### src/rtl/bellek_hakemi_if.sv
// Bus bundle between the core, the memory arbiter and the shared single-port memory.
// slave is the arbiter's view; master is the core/memory side that drives requests and read data.
interface bellek_hakemi_if #(
   parameter int ADRES_BIT = 32,
   parameter int VERI_BIT  = 32
);
   logic                 b_istek;
   logic [ADRES_BIT-1:0] b_adres;
   logic                 b_hazir;
   logic                 b_gecerli;
   logic [VERI_BIT-1:0]  b_veri;

   logic                 v_istek;
   logic [ADRES_BIT-1:0] v_adres;
   logic                 v_yaz;
   logic [VERI_BIT-1:0]  v_yaz_veri;
   logic                 v_hazir;
   logic                 v_gecerli;
   logic [VERI_BIT-1:0]  v_veri;
   logic                 v_hata;

   logic [ADRES_BIT-1:0] bellek_adres;
   logic                 bellek_yaz;
   logic [VERI_BIT-1:0]  bellek_yaz_veri;
   logic [VERI_BIT-1:0]  bellek_oku_veri;

   modport slave (
      input  b_istek, b_adres,
      input  v_istek, v_adres, v_yaz, v_yaz_veri,
      input  bellek_oku_veri,
      output b_hazir, b_gecerli, b_veri,
      output v_hazir, v_gecerli, v_veri, v_hata,
      output bellek_adres, bellek_yaz, bellek_yaz_veri
   );

   modport master (
      output b_istek, b_adres,
      output v_istek, v_adres, v_yaz, v_yaz_veri,
      output bellek_oku_veri,
      input  b_hazir, b_gecerli, b_veri,
      input  v_hazir, v_gecerli, v_veri, v_hata,
      input  bellek_adres, bellek_yaz, bellek_yaz_veri
   );
endinterface

### src/rtl/bellek_hakemi.sv
// Round-robin arbiter giving the fetch (b) and load/store (v) sides turns on one
// single-port memory, one outstanding access at a time.
//
// state  | meaning
// BOSTA  | idle; grant a pending request, pulse x_gecerli of the access just finished
// ERISIM | memory access in flight; sayac counts down the read latency
module bellek_hakemi #(
   parameter int ADRES_BIT = 32,
   parameter int VERI_BIT  = 32,
   parameter int GECIKME   = 0
) (
   input logic           clk,
   input logic           rst,
   bellek_hakemi_if.slave bus
);

   localparam int SAYAC_BIT = (GECIKME < 1) ? 1 : $clog2(GECIKME + 1);

   typedef enum logic {BOSTA, ERISIM} durum_t;
   typedef enum logic {KAZANAN_B, KAZANAN_V} kazanan_t;

   durum_t               durum;
   durum_t               durum_sonraki;
   kazanan_t             son_kazanan;
   logic [SAYAC_BIT-1:0] sayac;
   logic                 aktif_v;
   logic                 aktif_yaz;
   logic                 kabul_b;
   logic                 kabul_v;
   logic                 hizali;

   logic                 b_gecerli_r;
   logic [VERI_BIT-1:0]  b_veri_r;
   logic                 v_gecerli_r;
   logic [VERI_BIT-1:0]  v_veri_r;
   logic                 v_hata_r;
   logic [ADRES_BIT-1:0] bellek_adres_r;
   logic                 bellek_yaz_r;
   logic [VERI_BIT-1:0]  bellek_yaz_veri_r;

   assign hizali = (bus.v_adres[1:0] == 2'b00);

   always_ff @(posedge clk or posedge rst) begin
      if (rst) durum <= BOSTA;
      else     durum <= durum_sonraki;
   end

   // On a tie the side that did not win last time is granted.
   always_comb begin
      durum_sonraki = durum;
      kabul_b       = 1'b0;
      kabul_v       = 1'b0;
      case (durum)
         BOSTA: begin
            if (bus.b_istek && (!bus.v_istek || son_kazanan == KAZANAN_V))
               kabul_b = 1'b1;
            else if (bus.v_istek)
               kabul_v = 1'b1;
            if (kabul_b || (kabul_v && hizali))
               durum_sonraki = ERISIM;
         end
         ERISIM: begin
            if (sayac == '0)
               durum_sonraki = BOSTA;
         end
         default: durum_sonraki = BOSTA;
      endcase
   end

   always_ff @(posedge clk or posedge rst) begin
      if (rst) begin
         son_kazanan       <= KAZANAN_V;
         sayac             <= '0;
         aktif_v           <= 1'b0;
         aktif_yaz         <= 1'b0;
         b_gecerli_r       <= 1'b0;
         b_veri_r          <= '0;
         v_gecerli_r       <= 1'b0;
         v_veri_r          <= '0;
         v_hata_r          <= 1'b0;
         bellek_adres_r    <= '0;
         bellek_yaz_r      <= 1'b0;
         bellek_yaz_veri_r <= '0;
      end else begin
         b_gecerli_r <= 1'b0;
         v_gecerli_r <= 1'b0;
         v_hata_r    <= 1'b0;
         case (durum)
            BOSTA: begin
               if (kabul_b) begin
                  son_kazanan    <= KAZANAN_B;
                  aktif_v        <= 1'b0;
                  aktif_yaz      <= 1'b0;
                  bellek_adres_r <= bus.b_adres;
                  bellek_yaz_r   <= 1'b0;
                  sayac          <= SAYAC_BIT'(GECIKME);
               end else if (kabul_v) begin
                  son_kazanan <= KAZANAN_V;
                  if (hizali) begin
                     aktif_v           <= 1'b1;
                     aktif_yaz         <= bus.v_yaz;
                     bellek_adres_r    <= bus.v_adres;
                     bellek_yaz_r      <= bus.v_yaz;
                     bellek_yaz_veri_r <= bus.v_yaz_veri;
                     sayac             <= SAYAC_BIT'(GECIKME);
                  end else begin
                     // Misaligned access never reaches the memory; it completes with an error.
                     v_gecerli_r <= 1'b1;
                     v_hata_r    <= 1'b1;
                  end
               end
            end
            ERISIM: begin
               bellek_yaz_r <= 1'b0;
               if (sayac != '0) begin
                  sayac <= sayac - SAYAC_BIT'(1);
               end else if (aktif_v) begin
                  v_gecerli_r <= 1'b1;
                  if (!aktif_yaz) v_veri_r <= bus.bellek_oku_veri;
               end else begin
                  b_gecerli_r <= 1'b1;
                  b_veri_r    <= bus.bellek_oku_veri;
               end
            end
            default: ;
         endcase
      end
   end

   assign bus.b_hazir         = kabul_b;
   assign bus.v_hazir         = kabul_v;
   assign bus.b_gecerli       = b_gecerli_r;
   assign bus.b_veri          = b_veri_r;
   assign bus.v_gecerli       = v_gecerli_r;
   assign bus.v_veri          = v_veri_r;
   assign bus.v_hata          = v_hata_r;
   assign bus.bellek_adres    = bellek_adres_r;
   assign bus.bellek_yaz      = bellek_yaz_r;
   assign bus.bellek_yaz_veri = bellek_yaz_veri_r;

endmodule
### src/flat_wrapper.sv
// flat-port wrapper written by rule: the top's interface ports become plain ports
module bellek_hakemi_flat 
#(
   parameter int ADRES_BIT = 32,
   parameter int VERI_BIT  = 32,
   parameter int GECIKME   = 0
)
  (clk, rst, bus_b_istek, bus_b_adres, bus_v_istek, bus_v_adres, bus_v_yaz, bus_v_yaz_veri, bus_bellek_oku_veri, bus_b_hazir, bus_b_gecerli, bus_b_veri, bus_v_hazir, bus_v_gecerli, bus_v_veri, bus_v_hata, bus_bellek_adres, bus_bellek_yaz, bus_bellek_yaz_veri);
  bellek_hakemi_if #(.ADRES_BIT(ADRES_BIT), .VERI_BIT(VERI_BIT)) bus_i ();
  input logic clk;
  input logic rst;
  input wire logic [$bits(bus_i.b_istek)-1:0] bus_b_istek;
  input wire logic [$bits(bus_i.b_adres)-1:0] bus_b_adres;
  input wire logic [$bits(bus_i.v_istek)-1:0] bus_v_istek;
  input wire logic [$bits(bus_i.v_adres)-1:0] bus_v_adres;
  input wire logic [$bits(bus_i.v_yaz)-1:0] bus_v_yaz;
  input wire logic [$bits(bus_i.v_yaz_veri)-1:0] bus_v_yaz_veri;
  input wire logic [$bits(bus_i.bellek_oku_veri)-1:0] bus_bellek_oku_veri;
  output wire logic [$bits(bus_i.b_hazir)-1:0] bus_b_hazir;
  output wire logic [$bits(bus_i.b_gecerli)-1:0] bus_b_gecerli;
  output wire logic [$bits(bus_i.b_veri)-1:0] bus_b_veri;
  output wire logic [$bits(bus_i.v_hazir)-1:0] bus_v_hazir;
  output wire logic [$bits(bus_i.v_gecerli)-1:0] bus_v_gecerli;
  output wire logic [$bits(bus_i.v_veri)-1:0] bus_v_veri;
  output wire logic [$bits(bus_i.v_hata)-1:0] bus_v_hata;
  output wire logic [$bits(bus_i.bellek_adres)-1:0] bus_bellek_adres;
  output wire logic [$bits(bus_i.bellek_yaz)-1:0] bus_bellek_yaz;
  output wire logic [$bits(bus_i.bellek_yaz_veri)-1:0] bus_bellek_yaz_veri;
  assign bus_i.b_istek = bus_b_istek;
  assign bus_i.b_adres = bus_b_adres;
  assign bus_i.v_istek = bus_v_istek;
  assign bus_i.v_adres = bus_v_adres;
  assign bus_i.v_yaz = bus_v_yaz;
  assign bus_i.v_yaz_veri = bus_v_yaz_veri;
  assign bus_i.bellek_oku_veri = bus_bellek_oku_veri;
  assign bus_b_hazir = bus_i.b_hazir;
  assign bus_b_gecerli = bus_i.b_gecerli;
  assign bus_b_veri = bus_i.b_veri;
  assign bus_v_hazir = bus_i.v_hazir;
  assign bus_v_gecerli = bus_i.v_gecerli;
  assign bus_v_veri = bus_i.v_veri;
  assign bus_v_hata = bus_i.v_hata;
  assign bus_bellek_adres = bus_i.bellek_adres;
  assign bus_bellek_yaz = bus_i.bellek_yaz;
  assign bus_bellek_yaz_veri = bus_i.bellek_yaz_veri;
  bellek_hakemi #(.ADRES_BIT(ADRES_BIT), .VERI_BIT(VERI_BIT), .GECIKME(GECIKME)) u_core (.clk(clk), .rst(rst), .bus(bus_i));
endmodule
### config.mk
export PLATFORM = ihp-sg13g2
export DESIGN_NAME = bellek_hakemi_flat
export DESIGN_NICKNAME = d
export VERILOG_FILES = /design/src/rtl/bellek_hakemi_if.sv /design/src/rtl/bellek_hakemi.sv /design/src/flat_wrapper.sv
export SDC_FILE = /design/constraint.sdc
export NUM_CORES = 1
export LEC_CHECK = 0
export CAP_MARGIN = 20
export CORE_AREA = 25 25 155 158
export CTS_BUF_LIST = sg13g2_buf_8
export DETAILED_ROUTE_END_ITERATION = 8
export DIE_AREA = 0 0 180 183
export DONT_BUFFER_PORTS = 1
export GPL_ROUTABILITY_DRIVEN = 0
export PLACE_DENSITY = 0.84
export SLEW_MARGIN = 25
export SYNTH_ARGS = -nofsm -noshare
export SYNTH_HDL_FRONTEND = slang
export SYNTH_SLANG_ARGS = --single-unit
### constraint.sdc
create_clock -name clk -period 4 [get_ports clk]
set_clock_uncertainty 0.05 [all_clocks]
set_input_delay 0.8 -clock clk [delete_from_list [all_inputs] [get_ports clk]]
set_output_delay 0.8 -clock clk [all_outputs]
set_load 0.03 [all_outputs]
==> summary.txt, run 1 <==
Outcome
  – Run status: finished, violations left
  – Failing checks: max-fanout violations

Layout
  – Area of the multi-input gates: 0.00266 mm2
  – Antenna cell count: 0
  – Layout area overhead: 12.5%
  – Final cell count without fillers: 487
  – Commonest non-fill, non-tap cell in the layout: dfrbpq_1
  – Nets: 614
  – Register area: 0.00666 mm2
  – Final Cell Area: 0.0112 mm2
  – Most frequent cells in the layout: 136 x dfrbpq_1, 96 x mux2_1, 68 x inv_1
  – Fillers: 685
  – Share of layout cells above drive strength 1: 11.5%

STA
  – Worst-Margin Slew: 480 ps
  – Max-fanout violation count: 1
  – Final hold violation count: 0
  – Final setup viols: 0
  – Max_slew headroom: 80.9%
  – Slew Viols, Final: 0
  – Post-route clock period utilization: 52.2%
  – Setup tns final: 0 ps
  – RSZ-0062 raised after global routing: no
  – Fmax: 479 MHz
  – Crit path time final: 2090 ps

GRT
  – Vias in the first global route: 3689
  – Initial antenna violation count: 0
  – Gr usage total: 9.40%
  – Largest net degree at the start of global routing: 17
  – Overflow left after global routing: 0
  – First-pass GRT wire length: 33400 um

Place
  – Post-DP Area: 0.0100 mm2
  – Placed Cells: 430
  – DP HPWL: 19200 um
  – Port bufs: 0

Setup path
  – Critical-path top delay cell: a21o_1
  – R2r worst-path depth: 6
  – Worst Setup SP: bus_b_istek
  – Register-to-register setup slack: 2280 ps
  – CP arrival: 1240 ps
  – Crit. End Element: output port
  – Maximum fanout along the worst path: 6
  – CP max stage delay: 210 ps
  – Startpoint types: input pin
  – CP cell instances: nand2b_1 > a21o_1 > inv_2
  – Worst setup path end: bus_b_hazir
  – Reg-to-Reg Start: u_core.durum$_DFF_PP0_
  – Kind of critical path: input pin to output port
  – Worst path required time: 3150 ps
  – R2r endpoint: u_core.bus.bellek_adres[5]$_DFFE_PP0P_

Yosys
  – #FFs+latches synth: 136
  – Syn Area/Cell: 24.7 um2
  – Synthesized area: 0.00997 mm2
  – Main synth FF type: dfrbpq_1
  – Sequential share of the synthesized area: 66.8%
  – Mapped Cells: 403
  – Netlist cell types: 22
  – Synth Warn #: 1
  – Synth Net Count: 536

Routing
  – Drt via density: 6.89
  – Wirelength per Cell: 48.1 um
  – Violation count after the first detailed-route iteration: 144
  – # DRC: 0
  – Routed Antenna Nets: 0
  – Drt first pass iters: 4
  – Routed WL: 23400 um
  – Via count: 3353

Flow run
  – Number of max-cap violations: 0

Clock network
  – Clock latency on the worst-skew pair: 290 ps
  – H-tree depth reported by CTS: 5
  – CTS Hold Bufs: 0
  – CTS tree: built
  – Clk buf depth: 3
  – CTS Buf Count: 49
  – CTS sink count: 136
  – Post-CTS Resized: 0
  – Post-CTS Setup Bufs: 0
  – CTS Root Cell: buf_8
  – Worst-path clk slew: 20 ps

Die
  – TAP cells: 0
  – Initial Util: 60.1%
  – Die Ht: 183 um
  – Row cnt: 34
  – Die Footprint: 0.0329 mm2
  – Die width: 180 um
  – Core area: 0.0166 mm2
  – # IOs: 267

Pwr
  – Leak pwr: 0.430 uW
  – Pwr per Cell Area: 496 mW/mm2
  – Max IR drop VDD: 2660 uV

Worst hold path
  – Min-delay worst type: register to register
## critical path, delay by kind of cell
family / cells / cell delay [ps]
buf+inv: 1 / 160
compound gates: 1 / 210
simple gates: 1 / 70
## sequential cells by signal, indices dropped and copies added, names as in the netlist
signal,flops
u_core.aktif_v,1
u_core.bus.bellek_yaz,1
u_core.bus.b_gecerli,1
u_core.durum,1
u_core.bus.v_gecerli,1
u_core.bus.v_hata,1
u_core.bus.b_veri,32
u_core.son_kazanan,1
u_core.bus.v_veri,32
u_core.aktif_yaz,1
u_core.bus.bellek_yaz_veri,32
u_core.bus.bellek_adres,32
## kinds of logic (layout without fill, tap and decap cells)
logic type	after synthesis	in the layout	synth area share, %
mux	96	96	17.5
simple gates	49	49	3.95
flops	136	136	66.8
buf+inv	83	167	6.50
compound gates	39	39	5.26
## Yosys cell counts (2+ instances only)
master    count  area, um2
o21ai_1       5       45.4
a21o_1        3       38.1
mux2_1       96       1740
inv_1        60        327
nor2b_1       2       18.1
buf_8         8        189
nand2_1       9       65.3
a221oi_1     29        421
dfrbpq_1    136       6660
buf_1         4       29.0
buf_2         9       81.6
nor2_1       32        232
## layer usage
layer,wire [um],global-route usage (%)
Metal2,12400,22.7
Metal3,10800,15.6
Metal4,269,0.122
Metal5,0,0
## final cells by class
| type | count | area share [%] |
|---|---|---|
| Multi-Input combinational cell | 184 | 23.7 |
| Timing Repair Buffer | 49 | 3.22 |
| Inverter | 61 | 2.98 |
| Sequential cell | 136 | 59.4 |
| Clock buffer | 49 | 10.3 |
| Clock inverter | 8 | 0.388 |
## metrics by stage
step                power, uW  setup slack (ps)  hold WS, ps  util [%]
floorplan                3960               620          217         -
global placement         4200              1880          241      60.4
detailed placement       4240              1760          244      60.4
CTS                      5590              1900          251      67.6
global route             5760              1850          271      67.6
finish                   5560              1910          248      67.6
## worst min path at each step
| stage | from | endpoint | slack (ps) | cells past startpoint |
|---|---|---|---|---|
| after global placement | u_core.aktif_yaz$_DFFE_PP0P_ | u_core.aktif_yaz$_DFFE_PP0P_ | 240 | 2 |
| after CTS | u_core.aktif_yaz$_DFFE_PP0P_ | u_core.aktif_yaz$_DFFE_PP0P_ | 250 | 2 |
| after detailed placement | u_core.aktif_yaz$_DFFE_PP0P_ | u_core.aktif_yaz$_DFFE_PP0P_ | 240 | 2 |
| after global routing | u_core.aktif_yaz$_DFFE_PP0P_ | u_core.aktif_yaz$_DFFE_PP0P_ | 270 | 2 |
| after floorplan | u_core.durum$_DFF_PP0_ | u_core.bus.bellek_yaz$_DFFE_PP0P_ | 220 | 1 |
| final | u_core.aktif_yaz$_DFFE_PP0P_ | u_core.aktif_yaz$_DFFE_PP0P_ | 250 | 2 |
## power breakdown
part	switching (uW)	internal [uW]	total, uW
clock	435	900	1340
sequential	952	2710	3660
combinational	222	342	563
total	1610	3950	5560
No activity file was read; power rests on OpenSTA's default activity.
==> inputs of run 2 (changes only) <==
--- a/config.mk
+++ b/config.mk
@@ -5,11 +5,12 @@
 export SDC_FILE = /design/constraint.sdc
 export NUM_CORES = 1
 export LEC_CHECK = 0
+export ABC_AREA = 1
 export CAP_MARGIN = 20
-export CORE_AREA = 25 25 155 158
+export CORE_AREA = 25 25 159 162
 export CTS_BUF_LIST = sg13g2_buf_8
 export DETAILED_ROUTE_END_ITERATION = 8
-export DIE_AREA = 0 0 180 183
+export DIE_AREA = 0 0 184 187
 export DONT_BUFFER_PORTS = 1
 export GPL_ROUTABILITY_DRIVEN = 0
 export PLACE_DENSITY = 0.84
==> constraint.sdc (replaced) <==
create_clock -name clk -period 1.95 [get_ports clk]
set_clock_uncertainty 0.05 [all_clocks]
set_input_delay 0.39 -clock clk [delete_from_list [all_inputs] [get_ports clk]]
set_output_delay 0.39 -clock clk [all_outputs]
set_load 0.03 [all_outputs]
==> run 2 against run 1 <==
Effect of this change:
- highest routed layer unchanged
- utilization increased by 0.24 points
- the flow still finishes with violations (max-fanout violations)
- worst setup slack worse by 1400 ps
- sequential share of layout area decreased by 3.8 points
- largest cell class unchanged
- synthesized area up 6.3%
- synthesized cell count increased by 58%
- largest power group unchanged
- sequential cell count unchanged
- first-iteration DRC count up 93%
- count of clock-buffer cells in the layout did not move
==> summary.txt, run 2 <==
Outcome
  – Run status: finished, violations left (unchanged)
  – Failing checks: max-fanout violations (unchanged)

Pwr
  – Pwr per Cell Area: 882 mW/mm2 (was 496 mW/mm2)
  – Power, Total: 10600 uW (was 5560 uW)
  – Leak pwr: 0.445 uW (was 0.430 uW)
  – Max IR drop VDD: 14200 uV (was 2660 uV)

Yosys
  – Share of the synthesized area in the top cell type: 62.9% (was 66.8%)
  – Synth Warn #: 1 (unchanged)
  – Yosys top cell by area: dfrbpq_1 (unchanged)
  – #FFs+latches synth: 136 (unchanged)
  – Synth Net Count: 771 (was 536)
  – Main synth FF type: dfrbpq_1 (unchanged)
  – Syn Area/Cell: 16.6 um2 (was 24.7 um2)
  – Sequential share of the synthesized area: 62.9% (was 66.8%)
  – Netlist cell types: 17 (was 22)
  – Synthesized area: 0.0106 mm2 (was 0.00997 mm2)
  – Mapped Cells: 638 (was 403)
  – Synth cell count leaders: 156 x nand2_1, 136 x dfrbpq_1, 99 x inv_1 (was 136 x dfrbpq_1, 96 x mux2_1, 60 x inv_1)
  – Most common cell in the netlist: nand2_1 (was dfrbpq_1)
  – Top cells by area, synth: dfrbpq_1 63%, nand2_1 11%, o21ai_1 8.3%, inv_1 5.1%, nand3_1 3.1% (was dfrbpq_1 67%, mux2_1 17%, a221oi_1 4.2%, inv_1 3.3%, nor2_1 2.3%)

Clock network
  – Post-CTS Setup Bufs: 0 (unchanged)
  – Post-CTS Resized: 0 (unchanged)
  – CTS Hold Bufs: 0 (unchanged)
  – H-tree depth reported by CTS: 5 (unchanged)
  – CTS Buf Count: 49 (unchanged)
  – CTS tree: built (unchanged)
  – Worst-path clk slew: 20 ps (about the same)
  – Clock latency on the worst-skew pair: 300 ps (was 290 ps)
  – CTS Root Cell: buf_8 (unchanged)
  – Clk buf depth: 3 (unchanged)
  – CTS sink count: 136 (unchanged)

Setup path
  – Most frequent cell on the critical path: inv_2
  – Crit. End Element: output port (unchanged)
  – CP max stage delay: 220 ps (was 210 ps)
  – CP arrival: 1010 ps (was 1240 ps)
  – WP depth: 3 (unchanged)
  – Critical-path top delay cell: dfrbpq_1 (was a21o_1)
  – Worst path required time: 1510 ps (was 3150 ps)
  – Register-to-register setup slack: 540 ps (was 2280 ps)
  – CP bufs+invs: 2 (was 1)
  – Maximum fanout along the worst path: 6 (unchanged)
  – Startpoint types: register (was input pin)
  – R2r worst-path depth: 8 (was 6)
  – CP cell instances: inv_2 > nand3_1 > inv_2 (was nand2b_1 > a21o_1 > inv_2)
  – Kind of critical path: register to output port (was input pin to output port)
  – CP delay by family, top: buffers and inverters (was compound AO/OA/AOI/OAI gates)

Layout
  – Nets: 865 (was 614)
  – Most frequent cells in the layout: 156 x nand2_1, 136 x dfrbpq_1, 106 x inv_1 (was 136 x dfrbpq_1, 96 x mux2_1, 68 x inv_1)
  – Commonest non-fill, non-tap cell in the layout: nand2_1 (was dfrbpq_1)
  – Share of layout cells above drive strength 1: 7.86% (was 11.5%)
  – Antenna cell count: 0 (unchanged)
  – Final Cell Area: 0.0120 mm2 (was 0.0112 mm2)
  – Layout area overhead: 13.0% (was 12.5%)

Routing
  – Routed WL: 25100 um (was 23400 um)
  – Wirelength per Cell: 34.0 um (was 48.1 um)
  – Drt first pass iters: 4 (unchanged)
  – # DRC: 0 (unchanged)
  – Routed Antenna Nets: 0 (unchanged)
  – Via count: 4606 (was 3353)
  – Violation count after the first detailed-route iteration: 278 (was 144)
  – Drt via density: 6.24 (was 6.89)

Die
  – Core area: 0.0177 mm2 (was 0.0166 mm2)
  – # IOs: 267 (unchanged)
  – Die width: 184 um (was 180 um)
  – Initial Util: 60.0% (was 60.1%)
  – Die Footprint: 0.0344 mm2 (was 0.0329 mm2)
  – Die Ht: 187 um (was 183 um)
  – Row cnt: 35 (was 34)
  – TAP cells: 0 (unchanged)

Worst hold path
  – Hold Crit Depth: 2 (unchanged)
  – Min-delay worst type: input pin to register (was register to register)

GRT
  – Initial antenna violation count: 0 (unchanged)
  – Overflow left after global routing: 0 (unchanged)
  – Gr usage total: 9.67% (was 9.40%)
  – Largest net degree at the start of global routing: 17 (unchanged)
  – First-pass GRT wire length: 36400 um (was 33400 um)
  – Vias in the first global route: 4657 (was 3689)

Place
  – Placement Setup Slack: 423 ps (was 1760 ps)
  – Port bufs: 0 (unchanged)
  – DP HPWL: 20300 um (was 19200 um)
  – Post-DP Area: 0.0108 mm2 (was 0.0100 mm2)

STA
  – Post-route clock period utilization: 74.3%
  – Worst-Margin Slew: 301 ps (was 480 ps)
  – Final setup viols: 0 (unchanged)
  – Max-fanout violation count: 1 (unchanged)
  – Fmax: 691 MHz
  – Final worst slack: 502 ps (was 1910 ps)
  – Crit path time final: 1450 ps
  – Final hold violation count: 0 (unchanged)
  – Slew Viols, Final: 0 (unchanged)
  – RSZ-0062 raised after global routing: no (unchanged)
  – Max_slew headroom: 88.0% (was 80.9%)
  – Hold WS: 154 ps (was 248 ps)
  – Setup tns final: 0 ps (unchanged)

Flow run
  – Number of max-cap violations: 0 (unchanged)
run 2: cells by family after synthesis:
| group | after synthesis | share of synthesized area, % |
|---|---|---|
| buffers and inverters | 139 | 9.11 |
| DFF | 136 | 62.9 |
| AOI/OAI and AO/OA | 131 | 11.3 |
| and+or+nand+nor | 232 | 16.7 |
run 2: cell type report:
| cell class | count | area (um2) |
|---|---|---|
| inverters | 101 | 555 |
| fillers | 780 | 5680 |
| flip-flops and latches | 136 | 6660 |
| repair buffers | 81 | 590 |
| clock buffers | 49 | 1160 |
| clock inverters | 8 | 43.5 |
| multi-input cells | 363 | 2970 |
run 2: worst register-to-register path, delay by kind of cell (launching register included):
family | cells | stage delay, ps
and+or+nand+nor | 3 | 330
DFF | 1 | 220
buffers and inverters | 4 | 570
AOI/OAI and AO/OA | 1 | 120
run 2: final timing paths:
check                                              from                                         end
min reg2reg                u_core.aktif_yaz$_DFFE_PP0P_                u_core.aktif_yaz$_DFFE_PP0P_
min                                  bus_v_yaz_veri[16]  u_core.bus.bellek_yaz_veri[16]$_DFFE_PP0P_
max reg2reg                      u_core.durum$_DFF_PP0_      u_core.bus.bellek_adres[2]$_DFFE_PP0P_
min in group asynchronous                           rst  u_core.bus.bellek_yaz_veri[27]$_DFFE_PP0P_
max in group asynchronous                           rst   u_core.bus.bellek_yaz_veri[7]$_DFFE_PP0P_
max                              u_core.durum$_DFF_PP0_                                 bus_b_hazir
run 2: per-stage QoR:
step	cells	utilization, %
floorplan	638	-
global placement	681	61.0
detailed placement	681	61.0
CTS	738	67.8
global route	738	67.8
finish	738	67.8
run 2: layer usage:
| metal | part of all wire (%) | track usage (%) | wire (um) |
|---|---|---|---|
| Metal5 | 0 | 0 | 0 |
| Metal4 | 2.4 | 0 | 604 |
| Metal3 | 48 | 16.3 | 12100 |
| Metal2 | 49 | 23.2 | 12400 |
run 2: where the power goes:
group          total (uW)  switching [uW]  internal [uW]
logic                 941             571            370
registers            6860            1620           5240
clock network        2760             916           1850
total               10600            3110           7460
==> inputs of run 3 (changes only) <==
--- a/config.mk
+++ b/config.mk
@@ -7,13 +7,13 @@
 export LEC_CHECK = 0
 export ABC_AREA = 1
 export CAP_MARGIN = 20
-export CORE_AREA = 25 25 159 162
+export CORE_AREA = 25 25 164 167
 export CTS_BUF_LIST = sg13g2_buf_8
 export DETAILED_ROUTE_END_ITERATION = 8
-export DIE_AREA = 0 0 184 187
+export DIE_AREA = 0 0 189 192
 export DONT_BUFFER_PORTS = 1
 export GPL_ROUTABILITY_DRIVEN = 0
-export PLACE_DENSITY = 0.84
+export PLACE_DENSITY = 0.82
 export SLEW_MARGIN = 25
 export SYNTH_ARGS = -nofsm -noshare
 export SYNTH_HDL_FRONTEND = slang
==> constraint.sdc (replaced) <==
create_clock -name clk -period 1.2 [get_ports clk]
set_clock_uncertainty 0.05 [all_clocks]
set_input_delay 0.24 -clock clk [delete_from_list [all_inputs] [get_ports clk]]
set_output_delay 0.24 -clock clk [all_outputs]
set_load 0.03 [all_outputs]
==> run 3 against run 2 <==
Effect of this change:
- highest routed layer unchanged
- total power up 65%
- via count up 3.1%
- sequential power up 62%
- hold slack worse by 140 ps
- the run still ends with max-fanout violations unresolved
- sequential share of layout area down 3.6 points
- critical path type unchanged
- global-route usage down 0.27 points
==> summary.txt, run 3 (synthesis results as in run 2) <==
Routing
  – Drt first pass iters: 4 (unchanged)
  – Routed Antenna Nets: 0 (unchanged)
  – Drt via density: 6.05 (was 6.24)
  – Wirelength per Cell: 33.3 um (was 34.0 um)
  – Violation count after the first detailed-route iteration: 294 (was 278)
  – Via count: 4751 (was 4606)
  – # DRC: 0 (unchanged)
  – Routed WL: 26100 um (was 25100 um)

Setup path
  – CP arrival: 850 ps (was 1010 ps)
  – Crit. End Element: output port (unchanged)
  – Maximum fanout along the worst path: 3 (was 6)
  – Kind of critical path: register to output port (unchanged)
  – Startpoint types: register (unchanged)
  – Worst path required time: 910 ps (was 1510 ps)

GRT
  – Overflow left after global routing: 0 (unchanged)
  – Gr usage total: 9.40% (was 9.67%)
  – First-pass GRT wire length: 37800 um (was 36400 um)
  – Initial antenna violation count: 0 (unchanged)
  – Largest net degree at the start of global routing: 17 (unchanged)
  – Vias in the first global route: 4752 (was 4657)

STA
  – Hold WS: 10.5 ps (was 154 ps)
  – Max_slew headroom: 90.4% (was 88.0%)
  – Max-fanout violation count: 1 (unchanged)
  – Worst-Margin Slew: 240 ps (was 301 ps)
  – Final hold violation count: 0 (unchanged)
  – Setup tns final: 0 ps (unchanged)
  – Slew Viols, Final: 0 (unchanged)
  – Final setup viols: 0 (unchanged)
  – Fmax: 878 MHz
  – Post-route clock period utilization: 94.9%
  – Crit path time final: 1140 ps

Flow run
  – Number of max-cap violations: 0 (unchanged)

Clock network
  – Clock latency on the worst-skew pair: 290 ps (was 300 ps)
  – CTS tree: built (unchanged)
  – CTS sink count: 136 (unchanged)
  – Worst-path clk slew: 20 ps (about the same)
  – Clk buf depth: 3 (unchanged)
  – CTS Buf Count: 49 (unchanged)
  – H-tree depth reported by CTS: 5 (unchanged)
  – CTS Root Cell: buf_8 (unchanged)

Die
  – Core area: 0.0193 mm2 (was 0.0177 mm2)
  – # IOs: 267 (unchanged)
  – Row cnt: 37 (was 35)
  – Die Footprint: 0.0363 mm2 (was 0.0344 mm2)
  – Initial Util: 54.8% (was 60.0%)
  – Die Ht: 192 um (was 187 um)
  – TAP cells: 0 (unchanged)
  – Die width: 189 um (was 184 um)

Place
  – Port bufs: 0 (unchanged)
  – DP HPWL: 20500 um (was 20300 um)

Layout
  – Share of layout cells above drive strength 1: 13.8% (was 7.86%)
  – Most frequent cells in the layout: 155 x nand2_1, 135 x dfrbpq_1, 105 x inv_1 (was 156 x nand2_1, 136 x dfrbpq_1, 106 x inv_1)
  – Fillers: 858 (was 780)
  – Commonest non-fill, non-tap cell in the layout: nand2_1 (unchanged)
  – Nets: 912 (was 865)
  – Area of the multi-input gates: 0.00297 mm2 (about the same)
  – Register area: 0.00666 mm2 (about the same)
  – Antenna cell count: 0 (unchanged)
  – Layout area overhead: 21.0% (was 13.0%)

Pwr
  – Power, Total: 17400 uW (was 10600 uW)
  – Leak pwr: 0.516 uW (was 0.445 uW)
  – Pwr per Cell Area: 1360 mW/mm2 (was 882 mW/mm2)
  – Max IR drop VDD: 17600 uV (was 14200 uV)

Outcome
  – Failing checks: max-fanout violations (unchanged)
  – Run status: finished, violations left (unchanged)

Worst hold path
  – Min-delay worst type: input pin to register (unchanged)
[run 3: cell count changes in the layout (fill, tap and decap cells not counted), moves of 5 or more]
cell,delta
buf_1,-26
buf_2,+26
dlygate4sd3_1,+26
buf_4,+16
buf_8,+5
[run 3: path summary, 6_finish.rpt]
kind / start / end / slack [ps] / depth (start not counted)
min in group asynchronous: rst / u_core.bus.bellek_adres[21]$_DFFE_PP0P_ / 60 / 1
max: u_core.son_kazanan$_DFFE_PP1P_ / bus_v_hazir / 60 / 5
min reg2reg: u_core.aktif_yaz$_DFFE_PP0P_ / u_core.aktif_yaz$_DFFE_PP0P_ / 280 / 2
max reg2reg: u_core.son_kazanan$_DFFE_PP1P_ / u_core.bus.bellek_yaz_veri[24]$_DFFE_PP0P_ / 70 / 7
max in group asynchronous: rst / u_core.bus.bellek_yaz_veri[0]$_DFFE_PP0P_ / 500 / 5
min: bus_v_yaz_veri[3] / u_core.bus.bellek_yaz_veri[3]$_DFFE_PP0P_ / 10 / 2
[run 3: metal layers]
layer | up-vias | routed length [um] | track usage (%) | part of all wire, %
Metal5 | - | 0 | 0 | 0
Metal4 | 0 | 418 | 0 | 1.6
Metal3 | 81 | 12500 | 16.0 | 48
Metal2 | 2276 | 13200 | 22.4 | 51
Metal1 | 2394 | - | - | -
[run 3: worst max-delay path, cell delays in order, from the launching register on]
cell      delay [ps]
dfrbpq_1         200
nand2_2           70
nand2_2           50
nand2_2           80
inv_2             60
buf_8             90
[run 3: cell type report]
class,count,share of cell area [%]
Timing Repair Buffer,128,11.0
Multi-Input combinational cell,363,23.2
Inverter,101,4.46
Clock buffer,49,9.02
Clock inverter,8,0.340
Sequential cell,136,52.0
[run 3: metrics by stage]
stage / cell area, um2 / utilization [%] / setup slack, ps / instances
global placement: 11100 / 57.5 / 14.0 / 697
floorplan: 10600 / - / 111 / 638
global route: 12800 / 66.3 / -1.51 / 785
detailed placement: 11100 / 57.5 / 1.06 / 698
CTS: 12700 / 65.4 / 21.4 / 775
finish: 12800 / 66.3 / 60.6 / 785
[run 3: repair_timing]
action,in CTS,in global routing
hold buffers,19,7
endpoints found under the setup margin,5,23
pin swaps,1,1
resized for setup,5,4
setup buffers,1,3
hold endpoints to repair,19,7
[run 3: report_power, final]
group          internal, uW  switching, uW  total [uW]
Sequential             8520           2630       11100
Combinational           773            984        1760
Clock                  3000           1490        4490
